$ cat src/rtl/varredura_matriz.sv
// varredura_matriz: row-multiplexed 8x8 LED scanner for the ball/paddle game.
// Define PLACAR_EN to add a score bar on rows 3 and 4 of the lose screen.
module varredura_matriz #(
   parameter int DIV_SCAN     = 1000,
   parameter int BLINK_FRAMES = 32
) (
   input  logic       clk,
   input  logic       reset,
   input  logic [2:0] posx,
   input  logic [2:0] posy,
   input  logic [2:0] raquete_cima,
   input  logic [2:0] raquete_baixo,
   input  logic       perdeu,
   input  logic       ganhou,
   input  logic [2:0] pontos,
   output logic [7:0] linha,
   output logic [7:0] coluna,
   output logic       quadro
);

   localparam int PW = (DIV_SCAN > 1) ? $clog2(DIV_SCAN) : 1;
   localparam int BW = (BLINK_FRAMES > 1) ? $clog2(BLINK_FRAMES) : 1;
   localparam logic [PW-1:0] PRESC_MAX = PW'(DIV_SCAN - 1);
   localparam logic [BW-1:0] BLINK_MAX = BW'(BLINK_FRAMES - 1);

   typedef enum logic [1:0] {
      JOGO   = 2'd0,
      PERDEU = 2'd1,
      GANHOU = 2'd2
   } estado_t;

   estado_t       estado_q, estado_d;
   logic [PW-1:0] presc_q, presc_d;
   logic [2:0]    row_q, row_d;
   logic [BW-1:0] blink_q, blink_d;
   logic          fase_q, fase_d;
   logic          carga_q, carga_d;
   logic [2:0]    px_q, px_d;
   logic [2:0]    py_q, py_d;
   logic [2:0]    rc_q, rc_d;
   logic [2:0]    rb_q, rb_d;
   logic [7:0]    linha_q, linha_d;
   logic [7:0]    coluna_q, coluna_d;
   logic          quadro_q, quadro_d;

   logic          fim_linha;
   logic          fronteira;
   logic          carrega;
   logic [2:0]    rc1;
   logic [2:0]    rb1;
   logic [7:0]    jogo_pat;
   logic [7:0]    pat;

`ifdef PLACAR_EN
   logic [2:0]    pts_q, pts_d;
   logic [7:0]    barra;
`else
   logic          unused_pontos;
   assign unused_pontos = ^pontos;
`endif

   assign rc1 = rc_q + 3'd1;
   assign rb1 = rb_q + 3'd1;

   always_comb begin
      jogo_pat = 8'h00;
      if (row_q == py_q)
         jogo_pat = jogo_pat | (8'd1 << px_q);
      if (row_q == 3'd7)
         jogo_pat = jogo_pat | (8'd1 << rc_q) | (8'd1 << rc1);
      if (row_q == 3'd0)
         jogo_pat = jogo_pat | (8'd1 << rb_q) | (8'd1 << rb1);
   end

`ifdef PLACAR_EN
   always_comb begin
      unique case (pts_q)
         3'd0:    barra = 8'h00;
         3'd1:    barra = 8'h01;
         3'd2:    barra = 8'h03;
         3'd3:    barra = 8'h07;
         3'd4:    barra = 8'h0F;
         default: barra = 8'h1F;
      endcase
   end
`endif

   always_comb begin
      pat = jogo_pat;
      unique case (estado_q)
         JOGO: pat = jogo_pat;
         PERDEU: begin
            pat = fase_q ? jogo_pat : 8'h00;
`ifdef PLACAR_EN
            if (row_q == 3'd3 || row_q == 3'd4)
               pat = pat | barra;
`endif
         end
         // checkerboard: row parity against fase picks the phase
         GANHOU:  pat = (row_q[0] ^ ~fase_q) ? 8'hAA : 8'h55;
         default: pat = jogo_pat;
      endcase
   end

   always_comb begin
      fim_linha = (presc_q == PRESC_MAX);
      fronteira = fim_linha && (row_q == 3'd7);
      carrega   = carga_q || fronteira;

      presc_d  = fim_linha ? '0 : presc_q + 1'b1;
      row_d    = fim_linha ? row_q + 3'd1 : row_q;
      blink_d  = blink_q;
      fase_d   = fase_q;
      estado_d = estado_q;
      carga_d  = 1'b0;
      px_d     = px_q;
      py_d     = py_q;
      rc_d     = rc_q;
      rb_d     = rb_q;
`ifdef PLACAR_EN
      pts_d    = pts_q;
`endif

      if (fronteira) begin
         if (blink_q == BLINK_MAX) begin
            blink_d = '0;
            fase_d  = ~fase_q;
         end else begin
            blink_d = blink_q + 1'b1;
         end
      end

      if (carrega) begin
         px_d = posx;
         py_d = posy;
         rc_d = raquete_cima;
         rb_d = raquete_baixo;
`ifdef PLACAR_EN
         pts_d = pontos;
`endif
         unique case (estado_q)
            JOGO: begin
               if (ganhou)
                  estado_d = GANHOU;
               else if (perdeu)
                  estado_d = PERDEU;
            end
            PERDEU: begin
               if (ganhou)
                  estado_d = GANHOU;
            end
            GANHOU:  estado_d = GANHOU;
            default: estado_d = JOGO;
         endcase
      end

      // snapshot is not valid yet during the load cycle
      linha_d  = carga_q ? 8'h00 : (8'd1 << row_q);
      coluna_d = carga_q ? 8'hFF : ~pat;
      quadro_d = fronteira;
   end

   always_ff @(posedge clk) begin
      if (!reset) begin
         presc_q  <= '0;
         row_q    <= 3'd0;
         blink_q  <= '0;
         fase_q   <= 1'b1;
         estado_q <= JOGO;
         carga_q  <= 1'b1;
         px_q     <= 3'd0;
         py_q     <= 3'd0;
         rc_q     <= 3'd0;
         rb_q     <= 3'd0;
`ifdef PLACAR_EN
         pts_q    <= 3'd0;
`endif
         linha_q  <= 8'h00;
         coluna_q <= 8'hFF;
         quadro_q <= 1'b0;
      end else begin
         presc_q  <= presc_d;
         row_q    <= row_d;
         blink_q  <= blink_d;
         fase_q   <= fase_d;
         estado_q <= estado_d;
         carga_q  <= carga_d;
         px_q     <= px_d;
         py_q     <= py_d;
         rc_q     <= rc_d;
         rb_q     <= rb_d;
`ifdef PLACAR_EN
         pts_q    <= pts_d;
`endif
         linha_q  <= linha_d;
         coluna_q <= coluna_d;
         quadro_q <= quadro_d;
      end
   end

   assign linha  = linha_q;
   assign coluna = coluna_q;
   assign quadro = quadro_q;

endmodule

$ cat config.mk
export PLATFORM = ihp-sg13g2
export DESIGN_NAME = varredura_matriz
export DESIGN_NICKNAME = d
export VERILOG_FILES = /design/src/rtl/varredura_matriz.sv
export SDC_FILE = /design/constraint.sdc
export NUM_CORES = 1
export LEC_CHECK = 0
export ABC_CLOCK_PERIOD_IN_PS = 1400
export BUFFER_PORTS_ARGS = -buffer_cell sg13g2_buf_4
export CAP_MARGIN = 15
export CORE_ASPECT_RATIO = 1.25
export CORE_MARGIN = 30
export CORE_UTILIZATION = 35
export CTS_BUF_LIST = sg13g2_buf_4 sg13g2_buf_8
export DETAILED_ROUTE_END_ITERATION = 6
export GPL_ROUTABILITY_DRIVEN = 0
export HOLD_SLACK_MARGIN = 0.12
export SYNTH_ARGS = -nofsm -noshare
export SYNTH_HDL_FRONTEND = slang
export SYNTH_SLANG_ARGS = --single-unit
$ cat constraint.sdc
create_clock -name clk -period 1.4 [get_ports clk]
set_input_delay 0.35 -clock clk [delete_from_list [all_inputs] [get_ports clk]]
set_output_delay 0.35 -clock clk [all_outputs]
set_load 0.01 [all_outputs]
$ cat ihp-sg13g2_excerpts/config.mk
# Some lines of ihp-sg13g2/config.mk
# The design's config.mk overrides what is set with ?=.
export DONT_USE_CELLS += \
sg13g2_lgcp_1 \
sg13g2_sighold \
sg13g2_slgcp_1 \
sg13g2_dfrbp_2
export IO_PLACER_V ?= Metal2
export IO_PLACER_H ?= Metal3
export CORE_MARGIN ?= 17.5
export PLACE_DENSITY ?= 0.65
export MIN_ROUTING_LAYER    ?= Metal2
export MAX_ROUTING_LAYER    ?= Metal5
$ cat ihp-sg13g2_excerpts/tech.lef
# Some lines of ihp-sg13g2/lef/sg13g2_tech.lef
LAYER Metal1
  TYPE ROUTING ;
  DIRECTION HORIZONTAL ;
  PITCH 0.42 ;
  WIDTH 0.16 ;
END Metal1
LAYER Metal2
  TYPE ROUTING ;
  DIRECTION VERTICAL ;
  PITCH 0.48 ;
  WIDTH 0.20 ;
END Metal2
LAYER Metal3
  TYPE ROUTING ;
  DIRECTION HORIZONTAL ;
  PITCH 0.42 ;
  WIDTH 0.20 ;
END Metal3
LAYER Metal4
  TYPE ROUTING ;
  DIRECTION VERTICAL ;
  PITCH 0.48 ;
  WIDTH 0.20 ;
END Metal4
LAYER Metal5
  TYPE ROUTING ;
  DIRECTION HORIZONTAL ;
  PITCH 0.42 ;
  WIDTH 0.20 ;
END Metal5
# Some lines of ihp-sg13g2/lef/sg13g2_stdcell.lef
SITE CoreSite
  CLASS CORE ;
  SIZE 0.48 BY 3.78 ;
END CoreSite
$ cat ihp-sg13g2_excerpts/setRC.tcl
# Some lines of ihp-sg13g2/setRC.tcl
# kohm/um and pF/um, for estimates until the routed wires are extracted.
set_layer_rc -layer Metal2 -resistance 2.53519E-03 -capacitance 1.69121E-04
set_layer_rc -layer Metal3 -resistance 1.54329E-03 -capacitance 1.82832E-04
set_layer_rc -layer Metal4 -resistance 6.31424E-04 -capacitance 1.66454E-04
set_layer_rc -layer Metal5 -resistance 6.84051E-04 -capacitance 8.57431E-05
set_wire_rc -signal -resistance 2.07259E-03 -capacitance 1.73072E-04
set_wire_rc -clock -resistance 2.48603E-03 -capacitance 1.44812E-04
$ cat ihp-sg13g2_excerpts/cells.lib
/* Excerpt of the cell library that the flow read, with its values unchanged. It holds, for a
   selection of cell families, the type with the most total area after synthesis of run 1. Some
   cells of the worst setup path after synthesis of run 1 are included. Delay tables are given for
   some arcs of that path. Everything else is left out. */
/* ihp-sg13g2/lib/sg13g2_stdcell_typ_1p20V_25C.lib */
library (sg13g2_stdcell_typ_1p20V_25C) {
  delay_model : table_lookup;
  capacitive_load_unit (1,pf);
  leakage_power_unit : "1pW";
  time_unit : "1ns";
  voltage_unit : "1V";
  nom_temperature : 25;
  nom_voltage : 1.2;
  operating_conditions (sg13g2_stdcell_typ_1p20V_25C) {
    process : 1;
    temperature : 25;
    voltage : 1.2;
  }
  lu_table_template (TIMING_DELAY_7x7ds1) {
    variable_1 : input_net_transition;
    variable_2 : total_output_net_capacitance;
  }
  cell (sg13g2_a21oi_2) {
    area : 14.5152;
    pin (Y) {
      direction : "output";
      function : "!((A1*A2)+B1)";
      max_capacitance : 0.6;
      timing () {
        related_pin : "A2";
        timing_sense : negative_unate;
        timing_type : combinational;
        cell_fall (TIMING_DELAY_7x7ds1) {
          index_1 ("0.0186, 0.0966, 0.174, 0.3294, 0.6408, 1.263, 2.5074");
          index_2 ("0.001, 0.0468, 0.078, 0.1296, 0.216, 0.36, 0.6");
          values ( \
            "0.0407251, 0.137925, 0.202065, 0.307787, 0.48467, 0.778815, 1.269", \
            "0.0687005, 0.175312, 0.239961, 0.345859, 0.522582, 0.817359, 1.30722", \
            "0.0866366, 0.20758, 0.274904, 0.381935, 0.558917, 0.853367, 1.34405", \
            "0.11129, 0.26087, 0.336004, 0.449969, 0.630277, 0.925324, 1.41572", \
            "0.144108, 0.344108, 0.436008, 0.566609, 0.763178, 1.06845, 1.56157", \
            "0.187736, 0.467709, 0.587161, 0.751876, 0.984449, 1.32542, 1.84446", \
            "0.247789, 0.635837, 0.80511, 1.02643, 1.32488, 1.7403, 2.3329" \
          );
        }
      }
    }
    pin (A1) {
      direction : "input";
      capacitance : 0.00581304;
    }
    pin (A2) {
      direction : "input";
      capacitance : 0.00608028;
    }
    pin (B1) {
      direction : "input";
      capacitance : 0.00564011;
    }
  }
  cell (sg13g2_buf_4) {
    area : 14.5152;
    pin (X) {
      direction : "output";
      function : "A";
      max_capacitance : 1.2;
      timing () {
        related_pin : "A";
        timing_sense : positive_unate;
        timing_type : combinational;
        cell_fall (TIMING_DELAY_7x7ds1) {
          index_1 ("0.0186, 0.0966, 0.174, 0.3294, 0.6408, 1.263, 2.5074");
          index_2 ("0.001, 0.0936, 0.156, 0.2592, 0.432, 0.72, 1.2");
          values ( \
            "0.0624446, 0.126646, 0.162059, 0.219971, 0.3164, 0.47678, 0.744084", \
            "0.0998451, 0.165055, 0.200625, 0.258456, 0.354944, 0.515315, 0.782426", \
            "0.124525, 0.191821, 0.227359, 0.285247, 0.381483, 0.541902, 0.809068", \
            "0.159644, 0.231784, 0.267445, 0.325087, 0.421314, 0.581694, 0.848629", \
            "0.206049, 0.287523, 0.324136, 0.381138, 0.476863, 0.636349, 0.903047", \
            "0.260422, 0.356317, 0.393672, 0.451581, 0.546171, 0.704788, 0.970741", \
            "0.316414, 0.433542, 0.476436, 0.536923, 0.632485, 0.792146, 1.05667" \
          );
        }
      }
    }
    pin (A) {
      direction : "input";
      capacitance : 0.00370215;
    }
  }
  cell (sg13g2_dfrbpq_1) {
    area : 48.9888;
    cell_leakage_power : 510.516;
    pin (Q) {
      direction : "output";
      function : "IQ";
      max_capacitance : 0.3;
    }
    pin (CLK) {
      direction : "input";
      capacitance : 0.00276968;
    }
    pin (D) {
      direction : "input";
      capacitance : 0.00141962;
    }
    pin (RESET_B) {
      direction : "input";
      capacitance : 0.00508666;
    }
    ff (IQ,IQN) {
      clear : "RESET_B'";
      clocked_on : "CLK";
      next_state : "D";
    }
  }
  cell (sg13g2_nand2b_1) {
    area : 9.072;
    cell_leakage_power : 128.618;
    pin (Y) {
      direction : "output";
      function : "!(!A_N*B)";
      max_capacitance : 0.3;
    }
    pin (A_N) {
      direction : "input";
      capacitance : 0.00224218;
    }
    pin (B) {
      direction : "input";
      capacitance : 0.00302537;
    }
  }
  cell (sg13g2_nor2_1) {
    area : 7.2576;
    cell_leakage_power : 82.9235;
    pin (Y) {
      direction : "output";
      function : "!(A+B)";
      max_capacitance : 0.3;
    }
    pin (A) {
      direction : "input";
      capacitance : 0.00304068;
    }
    pin (B) {
      direction : "input";
      capacitance : 0.00291906;
    }
  }
  cell (sg13g2_xor2_1) {
    area : 14.5152;
    cell_leakage_power : 184.817;
    pin (X) {
      direction : "output";
      function : "(A^B)";
      max_capacitance : 0.3;
    }
    pin (A) {
      direction : "input";
      capacitance : 0.00574527;
    }
    pin (B) {
      direction : "input";
      capacitance : 0.00513561;
    }
  }
}
* Word-level counts from Yosys, hierarchy flattened
Index checks and enable logic that the tools add are counted.
Operators by class: add/sub/neg operators 5, equality and inequality tests 8, shift operators 6, mux-type cells 12, bitwise operators 8, reductions and logical operators 8
Operators with widths (number):
- 1-bit by 3-bit << shifter with 8-bit output (first input constant) | 6
- 8-bit 2-to-1 mux | 5
- 8-bit bitwise OR | 4
- 8-bit case mux with 2 select lines | 1
- 10-bit by 1-bit adder with 10-bit output (second input constant) | 1
- 10-bit equality test (second input constant) | 1
- 3-bit by 1-bit adder with 3-bit output (second input constant) | 3
- 8-bit inverter | 1
- 2-bit 2-to-1 mux | 3
- 2-bit case mux with 3 select lines | 1
- 5-bit by 1-bit adder with 5-bit output (second input constant) | 1
- 5-bit equality test (second input constant) | 1
- 5-bit 2-to-1 mux | 1
- 2-bit OR reduction | 2
- 3-bit equality test | 1
- 3-bit equality test (second input constant) | 1
- 3-bit logical NOT | 1
- 3-bit inequality test (second input constant) | 1
- 3-bit AND reduction | 1
- 2-bit by 1-bit equality test with 1-bit output (second input constant) | 1
- 2-bit equality test (second input constant) | 1
- 2-bit logical NOT | 1
- 2-bit inequality test (second input constant) | 1
- 1-bit inverter | 2
- other kinds (5) | 5
Storage, ports and cells: flip-flop bits (word level) 51, output and inout port bits 17, logic and storage cells 60

* Depth between registers and ports, before layout
Gate-level depths: netlist of run 1.
depth in word-level cells 11, depth in mapped cells 7

* Least setup slack after synthesis of run 1
OpenSTA, ideal clock, no wires.
path type register -> register, start register presc_q[0], end register estado_q[1], setup time 0.126 ns, arrival time 1.206 ns, setup slack 0.068 ns, cell stages (with the launch flop) 7, path buffers 1, clock period less this slack 1.332 ns, cells stage by stage dfrbpq_1 -> nand3_1 -> nor4_2 -> a21oi_2 -> buf_4 -> o21ai_1 -> a21oi_1
On the way: cells in the longest elaborated chain, start to end 4
RTL lines:
- from (decl) | RTL line 33 | logic [PW-1:0] presc_q, presc_d;
- from (signal assigned) | RTL line 182 | presc_q <= presc_d;
- 10-bit equality test | RTL line 106 | fim_linha = (presc_q == PRESC_MAX);
- 1-bit logical AND | RTL line 107 | fronteira = fim_linha && (row_q == 3'd7);
- 1-bit logical OR | RTL line 108 | carrega = carga_q || fronteira;
- 3-bit AND reduction (no source line)
- to (signal assigned) | RTL line 186 | estado_q <= estado_d;
- to (decl) | RTL line 32 | estado_t estado_q, estado_d;
Every way passes these cells. A chain may end at the register's enable or synchronous reset.

* Worst setup path in the final report of run 1
start register presc_q[3], end register rc_q[1]
On the way: cells in the longest elaborated chain, start to end 3
RTL lines:
- 10-bit equality test | RTL line 106
- 1-bit logical AND | RTL line 107
- 1-bit logical OR | RTL line 108
- to (signal assigned) | RTL line 190 | rc_q <= rc_d;
- to (decl) | RTL line 40 | logic [2:0] rc_q, rc_d;
Every way passes these cells.

* Cells and area after synthesis of run 1, for the excerpt's cell types
Instances and area:
- dfrbpq_1 | number 51, total area 2498.4 µm²
- xor2_1 | number 17, total area 246.8 µm²
- nor2_1 | number 31, total area 225.0 µm²
- nand2b_1 | number 20, total area 181.4 µm²
- a21oi_2 | number 1, total area 14.5 µm²
- buf_4 | number 1, total area 14.5 µm²
- types not in the excerpt (20) | number 133, total area 1218.9 µm²
- all cells | number 254, total area 4399.5 µm²

* Worst setup path after synthesis of run 1, arc by arc
OpenSTA, ideal clock, no wires.
Start of the path: path type register -> register, launch clock arrival 0.0000 ns
Arc by arc:
- dfrbpq_1 | timing arc CLK->Q, edges rise->rise, slew at the input 0.0000 ns, fanout 5, load 0.0174 pF, arc delay 0.1951 ns
- nand3_1 | timing arc A->Y, edges rise->fall, slew at the input 0.0802 ns, fanout 5, load 0.0196 pF, arc delay 0.1846 ns
- nor4_2 | timing arc A->Y, edges fall->rise, slew at the input 0.1845 ns, fanout 10, load 0.0354 pF, arc delay 0.3642 ns
- a21oi_2 | timing arc A2->Y, edges rise->fall, slew at the input 0.3530 ns, fanout 10, load 0.0239 pF, arc delay 0.1905 ns
- buf_4 | timing arc A->X, edges fall->fall, slew at the input 0.1272 ns, fanout 10, load 0.0251 pF, arc delay 0.1268 ns
- o21ai_1 | timing arc A2->Y, edges fall->rise, slew at the input 0.0376 ns, fanout 1, load 0.0031 pF, arc delay 0.0806 ns
- a21oi_1 | timing arc A2->Y, edges rise->fall, slew at the input 0.0701 ns, fanout 1, load 0.0014 pF, arc delay 0.0646 ns
End of the path: arrival time 1.2064 ns, required time 1.2739 ns, setup slack 0.0676 ns

==> impl_metrics.prom, run 1 <==
# TYPE chip_impl_metric gauge
chip_impl_metric{name="tapcell.inserted",unit=""} 0
chip_impl_metric{name="drt-initial-drc-count",unit=""} 86
chip_impl_metric{name="worst_hold_path.num_cells",unit=""} 2
chip_impl_metric{name="max_slew_margin",unit="%"} 87.4
chip_impl_metric{name="floorplan.io_pins",unit=""} 36
chip_impl_metric{name="clock_sink_count",unit=""} 51
chip_impl_info{name="worst-setup-path-type",value="register to register"} 1
chip_impl_metric{name="share_of_final_layout_standard_cells_stronger_than_drive_strength_1",unit="%"} 12.8
chip_impl_metric{name="clk_path_buf_depth",unit=""} 2
chip_impl_metric{name="core_area",unit="um2"} 12500
chip_impl_metric{name="via_count_of_the_first_global_routing_pass",unit=""} 1833
chip_impl_metric{name="detail_route.vias_per_cell",unit=""} 5.17
chip_impl_info{name="timing.critical_path.to_type",value="register"} 1
chip_impl_info{name="timing.critical_path.from_type",value="register"} 1
chip_impl_metric{name="dpl.hpwl",unit="mm"} 5.63
chip_impl_metric{name="row_count",unit=""} 33
chip_impl_metric{name="port_bufs",unit=""} 32
chip_impl_metric{name="cell_area_after_technology_mapping",unit="um2"} 4400
chip_impl_info{name="timing.critical_path.to",value="rc_q[1]"} 1
chip_impl_metric{name="area_delta_synth_final",unit="%"} 23.8
chip_impl_metric{name="synth_cell_types",unit=""} 26
chip_impl_metric{name="slew_viol_final",unit=""} 0
chip_impl_metric{name="worst_path_required",unit="ns"} 1.51
chip_impl_metric{name="start_util",unit="%"} 35.3
chip_impl_metric{name="cts_max_level",unit=""} 3
chip_impl_metric{name="detail_route.wirelength",unit="mm"} 7.01
chip_impl_metric{name="vias",unit=""} 1851
chip_impl_info{name="clockRootBuffer",value="buf_4"} 1
chip_impl_metric{name="post_cts_resized",unit=""} 0
chip_impl_metric{name="timing.fmax",unit="MHz"} 811
chip_impl_metric{name="finClkSkew",unit="ns"} 0.00412
chip_impl_metric{name="ys.warnings.count",unit=""} 1
chip_impl_metric{name="grt_pass1_wl",unit="mm"} 11.1
chip_impl_metric{name="tritoncts.num_buffers",unit=""} 9
chip_impl_info{name="hold_class",value="primary input to register"} 1
chip_impl_metric{name="die-area",unit="um2"} 29700
chip_impl_info{name="rr_startpoint",value="presc_q[3]"} 1
chip_impl_info{name="cp-startpoint",value="presc_q[3]"} 1
chip_impl_metric{name="worst_pin_slew",unit="ns"} 0.315
chip_impl_metric{name="postRouteAntennaNets",unit=""} 0
chip_impl_metric{name="timing.final.hold_violations",unit=""} 0
chip_impl_metric{name="final-setup-viol-count",unit=""} 0
chip_impl_metric{name="final_net_count",unit=""} 374
chip_impl_info{name="worstReg2RegEnd",value="rc_q[1]"} 1
chip_impl_metric{name="reg2reg_depth",unit=""} 6
chip_impl_metric{name="timing.final.crit_period",unit="ns"} 1.23
chip_impl_metric{name="grt_max_degree",unit=""} 9
chip_impl_metric{name="firstDrtPassIters",unit=""} 4
chip_impl_metric{name="total_power_divided_by_cell_area",unit="nW/um2"} 498
chip_impl_metric{name="path_max_fanout",unit=""} 8
chip_impl_metric{name="fin_setup_tns",unit="ns"} 0
chip_impl_metric{name="ys_seq_elements",unit=""} 51
chip_impl_metric{name="max_fanout_violation_count",unit=""} 0
chip_impl_info{name="status",value="finished, final reports clean"} 1
chip_impl_metric{name="routed_wire_length_per_instance",unit="um"} 19.6
chip_impl_metric{name="antenna_found_initial",unit=""} 0
chip_impl_metric{name="total_of_hold_buffers_inserted_after_clock_tree_synthesis",unit=""} 0
chip_impl_metric{name="drc",unit=""} 0
chip_impl_metric{name="rrSetupSlack",unit="ns"} 0.17
chip_impl_info{name="grt_setup_unrepaired",value="false"} 1
chip_impl_metric{name="synth_seq_area_share",unit="%"} 56.8
chip_impl_metric{name="dieWidth",unit="um"} 160
chip_impl_metric{name="clk_transition_reported_paths",unit="ns"} 0.05
chip_impl_metric{name="timing.final.crit_share",unit="%"} 88.1
chip_impl_metric{name="grt_remaining_overflow",unit=""} 0
chip_impl_metric{name="die_height",unit="um"} 185
chip_impl_info{name="tritoncts_clock_tree",value="built"} 1
chip_impl_metric{name="worst_ep_arrival_time",unit="ns"} 1.34
chip_impl_metric{name="pre_cts_slack",unit="ns"} 0.142
chip_impl_metric{name="worst_skew_pair.late_latency",unit="ns"} 0.23
chip_impl_metric{name="ir_drop",unit="V"} 0.00428
chip_impl_metric{name="post_synth_inst_count",unit=""} 254
chip_impl_metric{name="final_worst_setup_slack",unit="ns"} 0.166
chip_impl_metric{name="post_cts.repair.setup_buffers",unit=""} 0
chip_impl_metric{name="gr-usage-all-layers",unit="%"} 3.33
chip_impl_metric{name="power.leakage",unit="nW"} 453
chip_impl_metric{name="drv_cap",unit=""} 0
chip_impl_metric{name="design_area",unit="um2"} 5450
chip_impl_metric{name="insertedDiodeCount",unit=""} 0
chip_impl_metric{name="syn-mean-instance-area",unit="um2"} 17.3
chip_impl_metric{name="placedInstanceArea",unit="um2"} 5290
-- cells in the mapped netlist (all sizes together) --
cell type  count  share of area [%]
nand4          2               0.49
xor2          17                5.6
nand2         23                3.8
a21oi         20                4.2
or3            2               0.58
nor4           2               0.74
nor3          10                2.1
nand3b         3               0.87
nor2b          4               0.82
dfrbpq        51                 57
and2           3               0.62
buf           10                1.9
tiehi          1               0.16
xnor2          6                2.0
or2            3               0.62
o21ai         17                3.5
a22oi         11                2.7
nor2          31                5.1
nand3          9                1.9
inv            7               0.87
and3           2               0.58
nand2b        20                4.1
-- placed cells by master (no fill, tap or decap) --
cell,Yosys,routed
a21oi_1,19,19
a21oi_2,1,1
a22oi_1,11,11
and2_1,3,3
and3_1,2,2
buf_1,8,15
buf_2,1,2
buf_4,1,42
dfrbpq_1,51,51
inv_1,7,12
nand2_1,23,23
nand2b_1,20,20
nand3_1,9,9
nand3b_1,3,3
nand4_1,2,2
nor2_1,31,31
nor2b_1,4,4
nor3_1,10,10
nor4_1,1,1
nor4_2,1,1
o21ai_1,17,17
or2_1,3,3
or3_1,2,2
tiehi,1,51
xnor2_1,6,6
xor2_1,17,17
-- state kept, by name, indices dropped and copies added (netlist names) --
| name | cells |
|---|---|
| blink_q | 5 |
| carga_q | 1 |
| coluna | 8 |
| estado_q | 2 |
| fase_q | 1 |
| linha | 8 |
| presc_q | 10 |
| px_q | 3 |
| py_q | 3 |
| quadro | 1 |
| rb_q | 3 |
| rc_q | 3 |
| row_q | 3 |
-- worst min path at each step --
stage | startpoint | end | slack [ns]
4_1_cts | reset | fase_q | 0.27
3_5_place_dp | rb_q[1] | rb_q[1] | 0.29
2_1_floorplan | px_q[0] | px_q[0] | 0.28
3_3_place_gp | rb_q[1] | rb_q[1] | 0.28
5_1_grt | perdeu | estado_q[0] | 0.26
6_report | reset | fase_q | 0.29
-- cell type report --
type | instances | area (um2)
fill | 794 | 7010
multi-input combinational | 185 | 1770
sequential | 51 | 2500
timing repair buffer | 50 | 606
tie | 51 | 370
clock inverter | 5 | 27.2
inverter | 7 | 38.1
clock buffer | 9 | 131
-- cells by family (layout without fill, tap and decap cells) --
group	Yosys count	after routing	share of synthesized area, %
compound gates	48	48	10.5
xor+xnor	23	23	7.59
buf+inv	17	71	2.72
flops	51	51	56.8
other cells	1	51	0.165
simple gates	114	114	22.3
-- stage by stage --
step | hold WS (ns) | instances | total power (W) | utilization [%]
finish | 0.288 | 358 | 0.00271 | 43.7
global route | 0.261 | 358 | 0.00281 | 43.7
CTS | 0.274 | 358 | 0.00274 | 43.7
detailed placement | 0.288 | 344 | 0.00219 | 42.5
global placement | 0.285 | 344 | 0.00218 | 42.5
floorplan | 0.281 | 304 | 0.00212 | -
-- per-layer routing --
metal   wire length (um)  vias up  track usage [%]
Metal1                 -     1054                -
Metal2              4020      778             9.10
Metal3              2930       19             4.76
Metal4                63        0                0
Metal5                 0        -                0
-- worst max-delay path, stage by stage, from the launching register on --
cell and delay, ns:
dfrbpq_1 0.22, or2_1 0.14, nor4_2 0.24, a21oi_2 0.20, buf_2 0.14, nand2b_1 0.10
a21oi_1 0.08
-- report_power, final --
part | switching (W) | internal, W
Combinational | 0.0000873 | 0.0000741
Clock | 0.000303 | 0.000247
Sequential | 0.0000203 | 0.00198
(Power assumes the default switching activity.)
==> run 2, diff against run 1 <==
- BUFFER_PORTS_ARGS: -buffer_cell sg13g2_buf_4 -> unset
- DONT_BUFFER_PORTS: unset -> 1
==> impl_metrics.prom, run 2 (synthesis gave the netlist of run 1 again) <==
# TYPE chip_impl_metric gauge
chip_impl_metric{name="grt_pass1_wl",unit="mm"} 10.9
chip_impl_info{name="timing.critical_path.mode_cell",value="buf_4"} 1
chip_impl_metric{name="timing.final.hold_violations",unit=""} 0
chip_impl_metric{name="row_count",unit=""} 33
chip_impl_metric{name="finClkSkew",unit="ns"} 0.00636
chip_impl_metric{name="clk_transition_reported_paths",unit="ns"} 0.05
chip_impl_metric{name="grt_remaining_overflow",unit=""} 0
chip_impl_metric{name="fin_setup_tns",unit="ns"} 0
chip_impl_metric{name="max_reg_flops",unit=""} 10
chip_impl_metric{name="final_net_count",unit=""} 345
chip_impl_info{name="tritoncts_clock_tree",value="built"} 1
chip_impl_metric{name="max_fanout_violation_count",unit=""} 0
chip_impl_metric{name="worst_skew_pair.late_latency",unit="ns"} 0.24
chip_impl_metric{name="insertedDiodeCount",unit=""} 0
chip_impl_info{name="worstPathCellList",value="or2_1 -> nor4_2 -> buf_2 -> a21oi_2 -> buf_4 -> buf_4 -> nand2b_1 -> a21oi_1"} 1
chip_impl_metric{name="core_area",unit="um2"} 12500
chip_impl_metric{name="pre_cts_slack",unit="ns"} 0.00494
chip_impl_info{name="clockRootBuffer",value="buf_4"} 1
chip_impl_info{name="timing.critical_path.to_type",value="register"} 1
chip_impl_metric{name="fin_util",unit="%"} 40.2
chip_impl_metric{name="timing.final.crit_share",unit="%"} 89.0
chip_impl_metric{name="start_util",unit="%"} 35.3
chip_impl_info{name="status",value="finished, final reports clean"} 1
chip_impl_metric{name="firstDrtPassIters",unit=""} 4
chip_impl_metric{name="total_of_hold_buffers_inserted_after_clock_tree_synthesis",unit=""} 0
chip_impl_metric{name="path_max_fanout",unit=""} 8
chip_impl_info{name="timing.critical_path.from_type",value="register"} 1
chip_impl_metric{name="dpl.hpwl",unit="mm"} 5.67
chip_impl_info{name="worst_hold_path.endpoint",value="fase_q"} 1
chip_impl_metric{name="timing.fmax",unit="MHz"} 802
chip_impl_metric{name="die_height",unit="um"} 185
chip_impl_metric{name="worst_ep_arrival_time",unit="ns"} 1.36
chip_impl_metric{name="instances_no_fill",unit=""} 329
chip_impl_metric{name="slew_viol_final",unit=""} 0
chip_impl_metric{name="reg2reg_depth",unit=""} 8
chip_impl_metric{name="post_cts_resized",unit=""} 0
chip_impl_metric{name="detail_route.vias_per_cell",unit=""} 5.26
chip_impl_metric{name="max_slew_margin",unit="%"} 87.3
chip_impl_metric{name="grt_max_degree",unit=""} 9
chip_impl_metric{name="antenna_found_initial",unit=""} 0
chip_impl_metric{name="detail_route.wirelength",unit="mm"} 7.11
chip_impl_metric{name="cp_num_buf_inv",unit=""} 3
chip_impl_info{name="gr_busiest_metal",value="Metal2"} 1
chip_impl_metric{name="postRouteAntennaNets",unit=""} 0
chip_impl_metric{name="clock_sink_count",unit=""} 51
chip_impl_info{name="worst-setup-path-type",value="register to register"} 1
chip_impl_info{name="hold_start",value="reset"} 1
chip_impl_metric{name="grt_util_metal4",unit="%"} 0
chip_impl_info{name="layout.cells.most_common_list",value="51 x dfrbpq_1, 51 x tiehi, 31 x nor2_1"} 1
chip_impl_metric{name="gr-usage-all-layers",unit="%"} 3.31
chip_impl_info{name="grt_setup_unrepaired",value="false"} 1
chip_impl_metric{name="final_worst_setup_slack",unit="ns"} 0.153
chip_impl_info{name="cp-startpoint",value="presc_q[3]"} 1
chip_impl_metric{name="area_delta_synth_final",unit="%"} 13.8
chip_impl_info{name="worst_path_dominant_cell_family",value="simple AND/OR/NAND/NOR gates"} 1
chip_impl_metric{name="final-setup-viol-count",unit=""} 0
chip_impl_metric{name="floorplan.io_pins",unit=""} 36
chip_impl_metric{name="tapcell.inserted",unit=""} 0
chip_impl_metric{name="drv_cap",unit=""} 0
chip_impl_metric{name="drc",unit=""} 0
chip_impl_metric{name="total_power_divided_by_cell_area",unit="nW/um2"} 537
chip_impl_metric{name="power.leakage",unit="nW"} 479
chip_impl_info{name="hold_class",value="primary input to register"} 1
chip_impl_metric{name="rrSetupSlack",unit="ns"} 0.15
chip_impl_metric{name="dieWidth",unit="um"} 160
chip_impl_metric{name="via_count_of_the_first_global_routing_pass",unit=""} 1745
chip_impl_metric{name="worst_pin_slew",unit="ns"} 0.317
chip_impl_metric{name="share_of_final_layout_standard_cells_stronger_than_drive_strength_1",unit="%"} 4.26
chip_impl_info{name="worstReg2RegEnd",value="rc_q[1]"} 1
chip_impl_metric{name="worst_hold_path.num_cells",unit=""} 1
chip_impl_metric{name="drt-initial-drc-count",unit=""} 82
chip_impl_info{name="rr_startpoint",value="presc_q[3]"} 1
chip_impl_metric{name="crit_path_max_incr_delay",unit="ns"} 0.22
chip_impl_metric{name="vias",unit=""} 1732
chip_impl_metric{name="worst_path_required",unit="ns"} 1.51
chip_impl_info{name="reg_with_most_ffs",value="presc_q"} 1
chip_impl_metric{name="globalRoutemetal2Util",unit="%"} 9.31
chip_impl_metric{name="tritoncts.num_buffers",unit=""} 9
chip_impl_metric{name="placedCellCount",unit=""} 313
chip_impl_metric{name="die-area",unit="um2"} 29700
chip_impl_metric{name="port_bufs",unit=""} 0
chip_impl_info{name="crit_slowest_cell",value="dfrbpq_1"} 1
chip_impl_metric{name="routed_wire_length_per_instance",unit="um"} 21.6
chip_impl_metric{name="timing.final.crit_period",unit="ns"} 1.25
chip_impl_metric{name="clk_path_buf_depth",unit=""} 2
chip_impl_metric{name="grt_use_metal3",unit="%"} 4.54
chip_impl_metric{name="ir_drop",unit="V"} 0.00257
chip_impl_metric{name="cts_max_level",unit=""} 3
==> run 2: changes by cell type in the layout (fill, tap and decap cells not counted) <==
| cell | before | now |
|---|---|---|
| buf_4 | 42 | 11 |
| buf_2 | 2 | 1 |
| buf_1 | 15 | 18 |
==> run 2: what timing repair did <==
action | 4_1_cts | 5_1_grt
pin swaps | 1 | 1
setup endpoints to repair | 4 | 13
setup buffers | 0 | 2
==> run 2: metal layers <==
metal	vias up	routed length, um	part of all wire (%)
Metal5	-	0	0
Metal1	989	-	-
Metal4	0	84	1.2
Metal2	722	4250	60
Metal3	21	2780	39
==> run 2: final cells by class <==
class	instances	area, um2
clock inverter	5	27.2
timing repair buffer	21	169
sequential	51	2500
inverter	7	38.1
fill	785	7450
multi-input combinational	185	1770
tie	51	370
clock buffer	9	131
==> run 2: how the worst max path moves through the flow <==
stage                             end  slack [ns]  depth (start not counted)
after detailed placement      rb_q[1]       0.005                          7
after global placement        px_q[2]        0.07                          7
after CTS                     rb_q[1]        0.01                          7
final                         rc_q[1]        0.15                          8
after floorplan           estado_q[1]        0.07                          6
after global routing          rc_q[1]        0.05                          8
==> run 2: power breakdown <==
| part | total (W) | switching (W) | internal, W |
|---|---|---|---|
| clock network | 0.000561 | 0.000313 | 0.000248 |
| logic | 0.000124 | 0.0000783 | 0.0000459 |
| registers | 0.00200 | 0.0000237 | 0.00198 |
| total | 0.00269 | 0.000415 | 0.00227 |
==> run 2: through the flow <==
| stage | hold WS (ns) | instance area, um2 | total power [W] |
|---|---|---|---|
| after global routing | 0.192 | 5010 | 0.00279 |
| after global placement | 0.286 | 4830 | 0.00215 |
| after detailed placement | 0.298 | 4830 | 0.00215 |
| final | 0.203 | 5010 | 0.00269 |
| after floorplan | 0.281 | 4760 | 0.00212 |
| after CTS | 0.194 | 4990 | 0.00272 |
==> run 2: worst reg2reg max path, stage by stage (launching register included) <==
cell and delay [ns]:
dfrbpq_1 0.22, or2_1 0.14, nor4_2 0.14, buf_2 0.14
a21oi_2 0.11, buf_4 0.13, buf_4 0.09, nand2b_1 0.09
a21oi_1 0.07
